==> src/rtl/PARAMS_pkg.sv <==
// Shared datapath widths for the register-file write path.
package PARAMS_pkg;
  localparam int INSTR_REG_BITS = 5;
  localparam int WD_SIZE        = 32;
endpackage

==> src/rtl/wb_arbiter.sv <==
// Register-file write-port arbiter: ALU results win every slot, memory results
// wait in a small FIFO; buffered entries overwritten by a younger ALU result are killed.
module wb_arbiter
  import PARAMS_pkg::*;
#(
  parameter int REG_NUM    = 32,
  parameter int FIFO_DEPTH = 4
) (
  input  logic                      clk,
  input  logic                      reset_n,
  input  logic                      alu_valid,
  input  logic [INSTR_REG_BITS-1:0] alu_rd,
  input  logic [WD_SIZE-1:0]        alu_data,
  input  logic                      mem_valid,
  output logic                      mem_ready,
  input  logic [INSTR_REG_BITS-1:0] mem_rd,
  input  logic [WD_SIZE-1:0]        mem_data,
  output logic                      wr_en,
  output logic [INSTR_REG_BITS-1:0] wr_rd,
  output logic [WD_SIZE-1:0]        wr_data,
  output logic [REG_NUM-1:0]        pending_mask
);

  localparam int PW = $clog2(FIFO_DEPTH);
  localparam int CW = PW + 1;
  localparam logic [CW-1:0] FULL_CNT = CW'(FIFO_DEPTH);

  logic [PW-1:0]             wptr_q, wptr_d, rptr_q, rptr_d;
  logic [CW-1:0]             cnt_q, cnt_d;
  logic [FIFO_DEPTH-1:0]     live_q, live_d;
  logic [INSTR_REG_BITS-1:0] rd_q   [FIFO_DEPTH];
  logic [INSTR_REG_BITS-1:0] rd_d   [FIFO_DEPTH];
  logic [WD_SIZE-1:0]        data_q [FIFO_DEPTH];
  logic [WD_SIZE-1:0]        data_d [FIFO_DEPTH];
  logic                      wr_en_q, wr_en_d;
  logic [INSTR_REG_BITS-1:0] wr_rd_q, wr_rd_d;
  logic [WD_SIZE-1:0]        wr_data_q, wr_data_d;

  logic alu_fire, full, empty, push, pop;

  assign alu_fire  = alu_valid && (alu_rd != '0);
  assign full      = (cnt_q == FULL_CNT);
  assign empty     = (cnt_q == '0);
  // Ready is forced low while reset is held, independent of any clock edge.
  assign mem_ready = reset_n && !full;
  // x0 results and results already superseded by the concurrent ALU write are
  // accepted on the handshake but never stored.
  assign push      = mem_valid && mem_ready && (mem_rd != '0) &&
                     !(alu_fire && (mem_rd == alu_rd));
  assign pop       = !alu_fire && !empty;

  always_comb begin
    wptr_d    = wptr_q;
    rptr_d    = rptr_q;
    cnt_d     = cnt_q;
    live_d    = live_q;
    rd_d      = rd_q;
    data_d    = data_q;
    wr_en_d   = 1'b0;
    wr_rd_d   = '0;
    wr_data_d = '0;

    if (alu_fire) begin
      wr_en_d   = 1'b1;
      wr_rd_d   = alu_rd;
      wr_data_d = alu_data;
      for (int i = 0; i < FIFO_DEPTH; i++) begin
        if (rd_q[i] == alu_rd) live_d[i] = 1'b0;
      end
    end else if (pop && live_q[rptr_q]) begin
      wr_en_d   = 1'b1;
      wr_rd_d   = rd_q[rptr_q];
      wr_data_d = data_q[rptr_q];
    end

    if (pop) begin
      live_d[rptr_q] = 1'b0;
      rptr_d         = rptr_q + 1'b1;
    end

    if (push) begin
      live_d[wptr_q] = 1'b1;
      rd_d[wptr_q]   = mem_rd;
      data_d[wptr_q] = mem_data;
      wptr_d         = wptr_q + 1'b1;
    end

    case ({push, pop})
      2'b10:   cnt_d = cnt_q + 1'b1;
      2'b01:   cnt_d = cnt_q - 1'b1;
      default: cnt_d = cnt_q;
    endcase
  end

  always_comb begin
    pending_mask = '0;
    for (int r = 0; r < REG_NUM; r++) begin
      for (int i = 0; i < FIFO_DEPTH; i++) begin
        if (live_q[i] && (rd_q[i] == INSTR_REG_BITS'(r))) pending_mask[r] = 1'b1;
      end
    end
  end

  always_ff @(posedge clk or negedge reset_n) begin
    if (!reset_n) begin
      wptr_q    <= '0;
      rptr_q    <= '0;
      cnt_q     <= '0;
      live_q    <= '0;
      wr_en_q   <= 1'b0;
      wr_rd_q   <= '0;
      wr_data_q <= '0;
    end else begin
      wptr_q    <= wptr_d;
      rptr_q    <= rptr_d;
      cnt_q     <= cnt_d;
      live_q    <= live_d;
      wr_en_q   <= wr_en_d;
      wr_rd_q   <= wr_rd_d;
      wr_data_q <= wr_data_d;
    end
  end

  // Payload storage carries no reset; liveness is tracked by live_q alone.
  always_ff @(posedge clk) begin
    rd_q   <= rd_d;
    data_q <= data_d;
  end

  assign wr_en   = wr_en_q;
  assign wr_rd   = wr_rd_q;
  assign wr_data = wr_data_q;

endmodule

==> config.mk <==
export PLATFORM = asap7
export DESIGN_NAME = wb_arbiter
export DESIGN_NICKNAME = d
export VERILOG_FILES = /design/src/rtl/PARAMS_pkg.sv /design/src/rtl/wb_arbiter.sv
export SDC_FILE = /design/constraint.sdc
export NUM_CORES = 1
export LEC_CHECK = 0
export BUFFER_PORTS_ARGS = -buffer_cell BUFx4_ASAP7_75t_R
export CAP_MARGIN = 10
export CORE_MARGIN = 0.75
export CORE_UTILIZATION = 55
export CORNER = TC
export CTS_CLUSTER_DIAMETER = 8
export DETAILED_ROUTE_END_ITERATION = 8
export PLACE_DENSITY = 0.85
export SLEW_MARGIN = 20
export SYNTH_ARGS = -nofsm -noshare
export SYNTH_HDL_FRONTEND = slang
export SYNTH_SLANG_ARGS = --single-unit
export TNS_END_PERCENT = 100
==> constraint.sdc <==
# times in ps, capacitances in fF
create_clock -name clk -period 360 [get_ports clk]
set_input_delay 36 -clock clk [delete_from_list [all_inputs] [get_ports clk]]
set_output_delay 36 -clock clk [all_outputs]
set_load 10 [all_outputs]
Yosys cells after proc, flatten, opt, wreduce, memory -nomap -nowiden:

Index checks and enable logic that the tools add are counted.

* register bits after elaboration: 197
* input bits: 78
* output and inout bits: 71
* word-level logic and storage cells: 474

* add/subtract/negate cells: 4
* order comparisons: 7
* eq/ne operators: 132
* muxes and demuxes: 160
* bitwise operators: 5
* reduce and logical (&&, ||, !) cells: 151

Operators with widths (count)
* 5-bit == test (second input constant): 64
* 5-bit by 4-bit == test with 1-bit output (second input constant): 32
* 32-bit 2-to-1 mux: 5
* 1-bit logical AND: 139
* 1-bit 2-to-1 mux: 137
* 128-bit bitwise mux: 1
* 5-bit by 3-bit == test with 1-bit output (second input constant): 16
* 32-bit binary-select mux with 2-bit select: 1
* 32-bit demux with 2-bit select: 1
* 5-bit by 2-bit == test with 1-bit output (second input constant): 8
* 5-bit == test: 5
* 5-bit 2-to-1 mux: 5
* 20-bit bitwise mux: 1
* 5-bit by 1-bit == test with 1-bit output (second input constant): 4
* 5-bit zero test: 4
* 4-bit 2-to-1 mux: 3
* 5-bit binary-select mux with 2-bit select: 1
* 5-bit demux with 2-bit select: 1
* 5-bit nonzero test: 2
* 3-bit greater-or-equal comparator (second input constant): 2
* 2-bit by 3-bit less-than comparator with 1-bit output (second input constant): 2
* 2-bit inverter with 3-bit output: 2
* 3-bit one-hot mux with 2 select lines: 1
* 2-bit by 1-bit adder with 2-bit output (second input constant): 2
* 15 further kinds: 20

Longest topological paths before layout:

Gate-level depths: netlist of the first run.

* depth after elaboration: 9
* gate-level depth with buffers: 9
* gate-level depth less buffers: 5

Least setup slack after synthesis of the first run:

No wires, ideal clock.

* path kind: register to register
* from: reg cnt_q[1]
* to: reg data_q[10] (netlist bit)
* library setup time: 17.2 ps
* arrival: 274.0 ps
* required time: 342.8 ps
* setup slack: 68.7 ps
* cell stages (with the launch flop): 9
* path buffers: 3
* period minus slack after synthesis: 291.3 ps
* path through: DFFASRHQNx1 > NAND2x1 > OA211x2 > BUFx6f > OA211x2 > INVx2 > BUFx6f > BUFx3 > AO21x2

* longest elaborated chain between the ends: 6

RTL lines
* start: declaration: RTL line wb_arbiter.sv:29 `logic [CW-1:0] cnt_q, cnt_d;`
* start signal: assignment: RTL line wb_arbiter.sv:116 `cnt_q <= cnt_d;`
* 3-bit == test: RTL line wb_arbiter.sv:42 `assign full = (cnt_q == FULL_CNT);`
* 1-bit zero test: RTL line wb_arbiter.sv:45 `assign mem_ready = reset_n && !full;`
* 1-bit logical AND: RTL line wb_arbiter.sv:45
* 1-bit logical AND (3 in series): RTL line wb_arbiter.sv:48 `assign push = mem_valid && mem_ready && (mem_rd != '0) &&`
* end signal: assignment: RTL line wb_arbiter.sv:127 `data_q <= data_d;`
* end: declaration: RTL line wb_arbiter.sv:33 `logic [WD_SIZE-1:0] data_q [FIFO_DEPTH];`

Every way passes these cells.
A chain may end at the register's enable or synchronous reset.

Worst setup path after layout of the first run:

* from: reg rd_q[18] (netlist bit)
* to: out pending_mask[7]

* longest elaborated chain between the ends: 6

RTL lines
* start: declaration: RTL line wb_arbiter.sv:31 `logic [INSTR_REG_BITS-1:0] rd_q [FIFO_DEPTH];`
* start signal: assignment: RTL line wb_arbiter.sv:126 `rd_q <= rd_d;`
* 5-bit by 3-bit == test with 1-bit output: RTL line wb_arbiter.sv:99 `if (live_q[i] && (rd_q[i] == INSTR_REG_BITS'(r))) pending_mask[r] = 1'b1;`
* 1-bit logical AND: RTL line wb_arbiter.sv:99
* 1-bit 2-to-1 mux (4 in series): RTL line wb_arbiter.sv:99
* end: declaration: RTL line wb_arbiter.sv:21 `output logic [REG_NUM-1:0] pending_mask`

Every way passes these cells.

==> results of run 1 <==
[worst min-delay path by stage]
stage	slack, ps	to	depth (start not counted)
2_1_floorplan	15	cnt_q[0]	0
3_3_place_gp	65	data_q[1]	2
3_5_place_dp	65	data_q[1]	2
4_1_cts	0.02	rd_q[7]	3
5_1_grt	0.07	wr_rd[2]	3
6_report	3	wr_rd[2]	3
[metrics by stage]
step                instances  setup slack, ps  setup TNS (ps)
CTS                      1566           0.1250               0
floorplan                1164            68.75               0
global placement         1375            35.07               0
detailed placement       1375            31.46               0
finish                   1590         -0.02545        -0.02545
global route             1590           -9.188          -36.39
[what timing repair did]
item,4_1_cts,5_1_grt
resized for setup,19,40
hold buffers,142,5
setup endpoints to repair,30,29
pin swaps,1,5
hold endpoints to repair,185,9
setup buffers,17,19
[cells by family (layout without fill, tap and decap cells)]
| group | count (synthesis) | after routing | share of synthesized area [%] |
|---|---|---|---|
| compound gates | 384 | 384 | 27.19 |
| xor+xnor | 30 | 30 | 3.231 |
| buf+inv | 189 | 495 | 8.588 |
| flops | 197 | 197 | 41.46 |
| other cells | 1 | 49 | 0.02938 |
| simple gates | 315 | 315 | 19.50 |
[cells in the mapped netlist (2+ instances only)]
cell,instances
AND2x2,47
XOR2x2,10
AOI21x1,2
AO22x1,3
OA21x2,12
XNOR2x2,20
DFFHQNx1,148
BUFx4f,2
OR3x1,4
OR2x2,36
OAI21x1,32
AO21x2,20
BUFx3,6
NOR2x1,129
OA211x2,47
AO32x1,66
BUFx2,62
INVx1,99
NAND2x1,44
AO221x1,31
OR4x1,4
DFFASRHQNx1,49
AND3x1,23
BUFx12f,3
BUFx6f,16
AO21x1,169
AND2x4,20
OR5x1,5
[power by group through the flow]
stage | Clock (W) | Sequential [W] | Combinational (W)
final | 0.000517 | 0.00143 | 0.00210
after global routing | 0.000537 | 0.00145 | 0.00217
after global placement | 0 | 0.00145 | 0.00189
after CTS | 0.000518 | 0.00143 | 0.00201
after detailed placement | 0 | 0.00146 | 0.00191
after floorplan | 0 | 0.00138 | 0.00169
[metal layers]
| metal | GRT usage [%] | vias to the layer above | routed length [um] |
|---|---|---|---|
| M1 | - | 4488 | - |
| M2 | 27.86 | 6283 | 1119 |
| M3 | 27.56 | 1029 | 1765 |
| M4 | 3.042 | 131 | 447 |
| M5 | 3.113 | 2 | 109 |
| M6 | 0 | 0 | 0 |
| M7 | 0 | - | 0 |
[area by class of cell]
class	instances	share of cell area, %
multi-input cells	729	40.28
well taps	120	1.883
inverters	100	2.424
clock inverters	11	1.012
flip-flops and latches	197	33.34
repair buffers	363	17.71
clock buffers	21	2.205
tie cells	49	1.153
[worst reg2reg max path: stages, from the launching register on]
cell,delay (ps)
DFFASRHQNx1,102
NAND2x1,32
OA211x2,30
OA21x2,41
BUFx3,42
AO32x1,48
[sequential cells by signal, indices dropped and copies added (netlist names)]
name / flops
cnt_q: 3
data_q: 128
live_q: 4
rd_q: 20
rptr_q: 2
wptr_q: 2
wr_data: 32
wr_en: 1
wr_rd: 5
==> out/metrics.cfg, run 1 <==
[clocking]
cts_tree = done
htreeDepth = 4
clockBufferDepth = 2
clkTransAtPathRegs_ps = 19
cts_buffers = 17
clk_latency_ps = 86
clock_sinks = 197
cts-root-buf = BUFx4

[worst_setup_path]
crit_fanout = 5
crit_end = pending_mask[7]
r2r-end = wr_data[18]
critPathTopFamily = compound AO/OA/AOI/OAI gates
r2r_start = rptr_q[1]
start_kind = flip-flop
critPathKind = flip-flop to primary output
required_ps = 324
crit_slowest_cell = DFFHQNx1
worstSetupStartpoint = rd_q[18]
max_stage_delay_ps = 55
crit_cells = 6
crit_chain = INVx1, NOR2x1, AND2x2, AO32x1, AO221x1, BUFx4
critPathCaptureType = primary output
critPathArrivalTime_ps = 324
worstRegToRegCells = 5
reg2reg_slack_ps = 44
crit_buf_inv = 2

[yosys]
ys_async_sr_fraction_pct = 24.87
ys_types = 35
synth_top_area_share_pct = 28.99
synth_area_per_cell_sq_um = 0.1334
ys_seq_area_share_pct = 41.46
ys.warnings.count = 1
ys_top_cells_by_area = DFFHQNx1 29%, DFFASRHQNx1 12%, AO21x1 9.9%, NOR2x1 7.6%, AO32x1 5.2%
synth-seq-cells = 197
synth.largest_area_cell = DFFHQNx1
synth-main-ff-cell = DFFHQNx1
syn_inst = 1116
synth_area_sq_um = 148.9

[cells_and_area]
drive_gt1_share_pct = 43.74
regArea_sq_um = 61.95
final_area_sq_um = 185.8
finish.utilization_pct = 69.88
fillers = 1255
area_growth_pct = 24.81
final_cell_mix = 169 x AO21x1, 147 x BUFx2, 135 x BUFx4
multi_input_area_sq_um = 74.85
n_antenna_cell = 0
nNetsFinal = 1535
final_common_cell = AO21x1

[global_routing]
grt_first_pass_wirelength_mm = 5.359
grt_use_total_pct = 12.68
overflow = 0
grt_max_degree = 62
first_global_vias = 11090

[drt]
drc = 0
ant_nets = 0
first_pass_iters = 5
drtIter0Drc = 332
vias = 11930
wl_mm = 3.442
drt-wirelength-per-cell_um = 2.165
routed_via_density = 7.505

[placement]
dp_hpwl_mm = 2.207
portBuffers = 148
dpl_cell_area_sq_um = 164.6
gp_congestion = 0.5849

[sta]
max_slew_margin_pct = 43.32
skew_ps = 7.076
slew_violations = 0
post-route-period-util_pct = 100.0
min_period_ps = 360.0
rsz0062_at_grt = true
fin_hold_ws_ps = 3.003
final.setup.worst_slack_ps = -0.02545
max_freq_ghz = 2.778
hold_viol = 0
finalSetupViolations = 1
worstMarginPinSlew_ps = 181.4

[floorplanning]
die-area_sq_um = 322.3
die_x_um = 17.95
initial_core_util_pct = 55.99
die_y_um = 17.95
num_rows = 60
pin_count = 149
design.core.area_sq_um = 265.9

[outcome]
violations = negative setup slack
status = complete, but fails checks

[power]
p_per_area_mw_per_mm2 = 21770
p_sw_w = 0.001585
power_w = 0.004045
switching_share_pct = 39.18
p_comb_share_pct = 51.9
pwr-share-seq_pct = 35.3
ir_drop_uv = 12250
internal_power_w = 0.002460
pwr-share-clk_pct = 12.8
p_leak_nw = 159.9

[worst_hold_path]
min-delay-start = alu_rd[2]
hp-class = input pin to flip-flop

[run]
drv_cap = 0

Power figures use the tool's default switching activity.
==> run 2, diff against run 1 <==
- clock period: 360 -> 370 ps (I/O delays scaled with it)
==> run 2 against run 1 <==
- the run now ends clean
- worst hold slack better by 1.4 ps
- cell count down 0.82%
- setup slack improved by 6.4 ps
- sequential cell count unchanged
- clock skew shrank 1.4 ps
- global-route usage is 0.20 points lower
- clock-buffer cell count up 1
- register-to-register slack got worse by 6 ps
- combinational power decreased by 5%
- first-iteration DRC count shrank 2.4%
==> out/metrics.cfg, run 2 (same netlist as run 1, synthesis figures left out) <==
[worst_setup_path]
critPathKind = flip-flop to primary output
max_stage_delay_ps = 78
critPathTopFamily = flip-flops
reg2reg_slack_ps = 38
start_kind = flip-flop
r2r_start = cnt_q[0]
critPathCaptureType = primary output
required_ps = 333
crit_fanout = 6
worst_path_most_repeated_cell = AND2x2
crit_buf_inv = 1
worstRegToRegCells = 6
crit_chain = AND2x2, AND2x2, AO32x1, AO221x1, BUFx4
r2r-end = data_q[0]
critPathArrivalTime_ps = 327
worstSetupStartpoint = rd_q[14]
crit_slowest_cell = DFFHQNx2

[worst_hold_path]
hp-class = input pin to flip-flop
min-delay-start = alu_rd[2]
hold_depth = 3
whs_endpoint = wr_rd[2]

[sta]
rsz0062_at_grt = true
hold_viol = 0
max_freq_ghz = 2.750
min_period_ps = 363.6
slew_violations = 0
finalSetupViolations = 0
max_slew_margin_pct = 43.16
worstMarginPinSlew_ps = 181.9
final.setup.worst_slack_ps = 6.406
skew_ps = 5.717
post-route-period-util_pct = 98.27

[drt]
first_pass_iters = 4
drt-wirelength-per-cell_um = 2.169
drc = 0
routed_via_density = 7.479
vias = 11800
wl_mm = 3.420
ant_nets = 0
drtIter0Drc = 324

[clocking]
clockBufferDepth = 2
cts_buffers = 17
cts_tree = done
cts-root-buf = BUFx4
clk_latency_ps = 86
clock_sinks = 197
clkTransAtPathRegs_ps = 19
htreeDepth = 4

[placement]
dpl_cell_area_sq_um = 164.7
pre_cts_ws_ps = 26.98
portBuffers = 148
gp_congestion = 0.5954
dp_hpwl_mm = 2.208

[power]
ir_drop_uv = 12030
p_leak_nw = 158.1
p_per_area_mw_per_mm2 = 21270

[floorplanning]
pin_count = 149
initial_core_util_pct = 55.99
die_y_um = 17.95
num_rows = 60
die-area_sq_um = 322.3
design.core.area_sq_um = 265.9
die_x_um = 17.95

[global_routing]
grt_max_degree = 51
grt_use_total_pct = 12.48
grt_first_pass_wirelength_mm = 5.272
overflow = 0
first_global_vias = 10760

[cells_and_area]
max_flop_register = data_q
final_common_cell = AO21x1
final_area_sq_um = 184.5
largest_register_ffs = 128
finish.utilization_pct = 69.37
n_antenna_cell = 0
final_cell_mix = 169 x AO21x1, 148 x BUFx2, 142 x BUFx4
drive_gt1_share_pct = 42.62
area_growth_pct = 23.90
nNetsFinal = 1522

[outcome]
status = completed

[run]
drv_cap = 0

==> run 2: area by class of cell <==
| type | count | area [sq um] |
|---|---|---|
| clock buffers | 22 | 4.680 |
| clock inverters | 10 | 1.575 |
| fillers | 1264 | 81.46 |
| inverters | 100 | 4.491 |
| multi-input cells | 729 | 74.53 |
| flip-flops and latches | 197 | 61.97 |
| well taps | 120 | 3.499 |
| tie cells | 49 | 2.143 |
| repair buffers | 350 | 31.59 |
==> run 2: worst max path at each step <==
stage | to | depth (start not counted)
3_5_place_dp | wr_data[25] | 8
4_1_cts | pending_mask[17] | 5
5_1_grt | pending_mask[14] | 5
2_1_floorplan | data_q[10] | 8
3_3_place_gp | wr_data[25] | 8
6_report | pending_mask[4] | 5
==> run 2: stage by stage <==
| stage | hold WS, ps | TNS, ps | power (W) | cells |
|---|---|---|---|---|
| global route | 0.003816 | -6.743 | 0.004031 | 1577 |
| detailed placement | 65.53 | 0 | 0.003278 | 1375 |
| floorplan | 15.84 | 0 | 0.002989 | 1164 |
| global placement | 65.04 | 0 | 0.003255 | 1375 |
| finish | 4.391 | 0 | 0.003924 | 1577 |
| CTS | 0.008257 | 0 | 0.003856 | 1552 |
==> run 2: metal layers <==
| layer | track usage (%) | wire length (um) | up-vias |
|---|---|---|---|
| M7 | 0 | 0 | - |
| M3 | 27.00 | 1756 | 1007 |
| M4 | 3.188 | 451 | 122 |
| M1 | - | - | 4462 |
| M5 | 2.344 | 84 | 0 |
| M6 | 0 | 0 | 0 |
| M2 | 28.03 | 1127 | 6204 |
==> run 2: timing repair <==
item,in CTS,in global routing
setup buffers,10,12
gates resized for setup,7,28
hold endpoints to repair,175,36
hold buffers,135,13
pin swaps,0,3
setup endpoints to repair,23,31
==> run 2: worst reg2reg max path, stage delays in order, from the launching register on <==
cell and delay, ps:
DFFASRHQNx1 84, NAND2x1 34, OA211x2 44, OA211x2 52, BUFx6f 44, OR2x2 42
OA21x2 21
==> run 2: power by group <==
group | internal, W | switching, W
clock network | 0.000284 | 0.000256
registers | 0.00115 | 0.000247
logic | 0.000963 | 0.00103
==> run 3, diff against run 2 <==
- BUFFER_PORTS_ARGS: -buffer_cell BUFx4_ASAP7_75t_R -> -buffer_cell BUFx2_ASAP7_75t_R
==> run 3 against run 2 <==
- register-to-register slack improved by 5 ps
- via count rose by 0.52%
- combinational power fell by 2%
- critical path depth rose by 1
- setup slack improved by 1.5 ps
- cell count rose by 0.25%
- core utilization fell by 1.7 points
- worst hold slack improved by 0.12 ps
- non-clock buffer count rose by 4
- first-iteration DRC count rose by 12%
- clock power fell by 6.7%
- critical endpoint is now pending_mask[12]
==> out/metrics.cfg, run 3 (same netlist as run 1, synthesis figures left out) <==
[drt]
drc = 0
routed_via_density = 7.499
drt-m2-wl_mm = 1.128
vias = 11860
top_layer_used = M5
first_pass_iters = 7
drtIter0Drc = 364
route.m3.wl_mm = 1.762
wl_mm = 3.429
ant_nets = 0
dr_wl_m4_um = 454
drt-wirelength-per-cell_um = 2.169

[worst_setup_path]
critPathCaptureType = primary output
crit_fanout = 5
required_ps = 333
r2r-end = data_q[75]
start_kind = flip-flop
r2r_start = cnt_q[0]
critPathArrivalTime_ps = 325
reg2reg_slack_ps = 43
critPathKind = flip-flop to primary output
worstRegToRegCells = 6

[clocking]
clkTransAtPathRegs_ps = 21
cts_tree = done
clock_sinks = 197
cts-root-buf = BUFx4
htreeDepth = 4
clk_latency_ps = 86
cts_buffers = 17
clockBufferDepth = 2

[sta]
finalSetupViolations = 0
hold_viol = 0
skew_ps = 5.777
slew_violations = 0
post-route-period-util_pct = 97.87
worstMarginPinSlew_ps = 177.6
min_period_ps = 362.1
max_slew_margin_pct = 44.51
max_freq_ghz = 2.761
fin_hold_ws_ps = 4.513
tns_ps = 0

[placement]
dp_hpwl_mm = 2.185
gp_congestion = 0.5973
portBuffers = 148
dpl_cell_area_sq_um = 160.2
placed_cells = 1374

[outcome]
status = completed

[cells_and_area]
layoutNonFillerInstCount = 1581
nNetsFinal = 1526
max_flop_register = data_q
final_area_sq_um = 180.0
final_cell_mix = 284 x BUFx2, 169 x AO21x1, 132 x DFFHQNx1
area_growth_pct = 20.92
largest_register_ffs = 128
drive_gt1_share_pct = 42.37
fillers = 1327
n_antenna_cell = 0
final_common_cell = BUFx2

[power]
p_per_area_mw_per_mm2 = 21370
power_w = 0.003848
ir_drop_uv = 12240
p_leak_nw = 148.4

[global_routing]
grt_first_pass_wirelength_mm = 5.371
grt_use_total_pct = 12.74
grt_max_degree = 72
first_global_vias = 10880
overflow = 0

[worst_hold_path]
min-delay-start = alu_data[28]
whs_endpoint = wr_data[28]
hp-class = input pin to flip-flop
hold_depth = 4

[floorplanning]
die_y_um = 17.95
num_rows = 60
die_x_um = 17.95
pin_count = 149
initial_core_util_pct = 55.99
die-area_sq_um = 322.3
design.core.area_sq_um = 265.9

[run]
drv_cap = 0

-- run 3: changes by cell type in the layout (fill, tap and decap cells not counted), sizes merged --
cell | before | now
BUF | 372 | 375
CKINVDC | 2 | 3
-- run 3: worst max path at each step --
| stage | slack, ps | depth (start not counted) | startpoint | endpoint |
|---|---|---|---|---|
| detailed placement | 36 | 7 | alu_rd[2] | rd_q[6] |
| CTS | 0.8 | 5 | rd_q[16] | pending_mask[24] |
| global route | -3 | 6 | rd_q[18] | pending_mask[12] |
| finish | 8 | 6 | rd_q[18] | pending_mask[12] |
| floorplan | 79 | 8 | cnt_q[1] | data_q[10] |
| global placement | 39 | 7 | alu_rd[2] | rd_q[5] |
-- run 3: layout make-up --
cell class	count	area [sq um]	area share (%)
multi-input cells	729	74.39	41.32
inverters	100	4.432	2.462
clock inverters	11	1.866	1.037
repair buffers	354	27.64	15.35
well taps	120	3.499	1.944
tie cells	49	2.143	1.190
clock buffers	21	4.097	2.276
flip-flops and latches	197	61.97	34.42
-- run 3: critical path, stage by stage, from the launching register on --
cell and delay [ps]:
DFFHQNx1 60, BUFx3 27, NOR2x1 19, AND3x1 30
AO32x1 32, AO221x1 32, BUFx2 37
-- run 3: per-stage QoR --
step / util [%] / setup WS [ps]
after floorplan: - / 78.75
after global placement: 60.24 / 38.69
after detailed placement: 60.24 / 36.47
after CTS: 66.94 / 0.8063
after global routing: 67.70 / -2.582
final: 67.70 / 7.873
-- run 3: routing by layer --
| layer | vias to the layer above | track usage, % |
|---|---|---|
| M4 | 110 | 3.054 |
| M6 | 0 | 0 |
| M7 | - | 0 |
| M1 | 4470 | - |
| M2 | 6282 | 28.79 |
| M5 | 0 | 2.571 |
| M3 | 994 | 27.43 |
-- run 3: power breakdown --
group,switching [W],internal [W]
Sequential,0.000242,0.00115
Combinational,0.00103,0.000923
Clock,0.000256,0.000249
-- run 3: repair_timing --
action                                  CTS  global route
setup buffers                            11            16
hold endpoints to repair                198             2
endpoints found under the setup margin   24            31
hold buffers                            146             2
gates resized for setup                  10            21
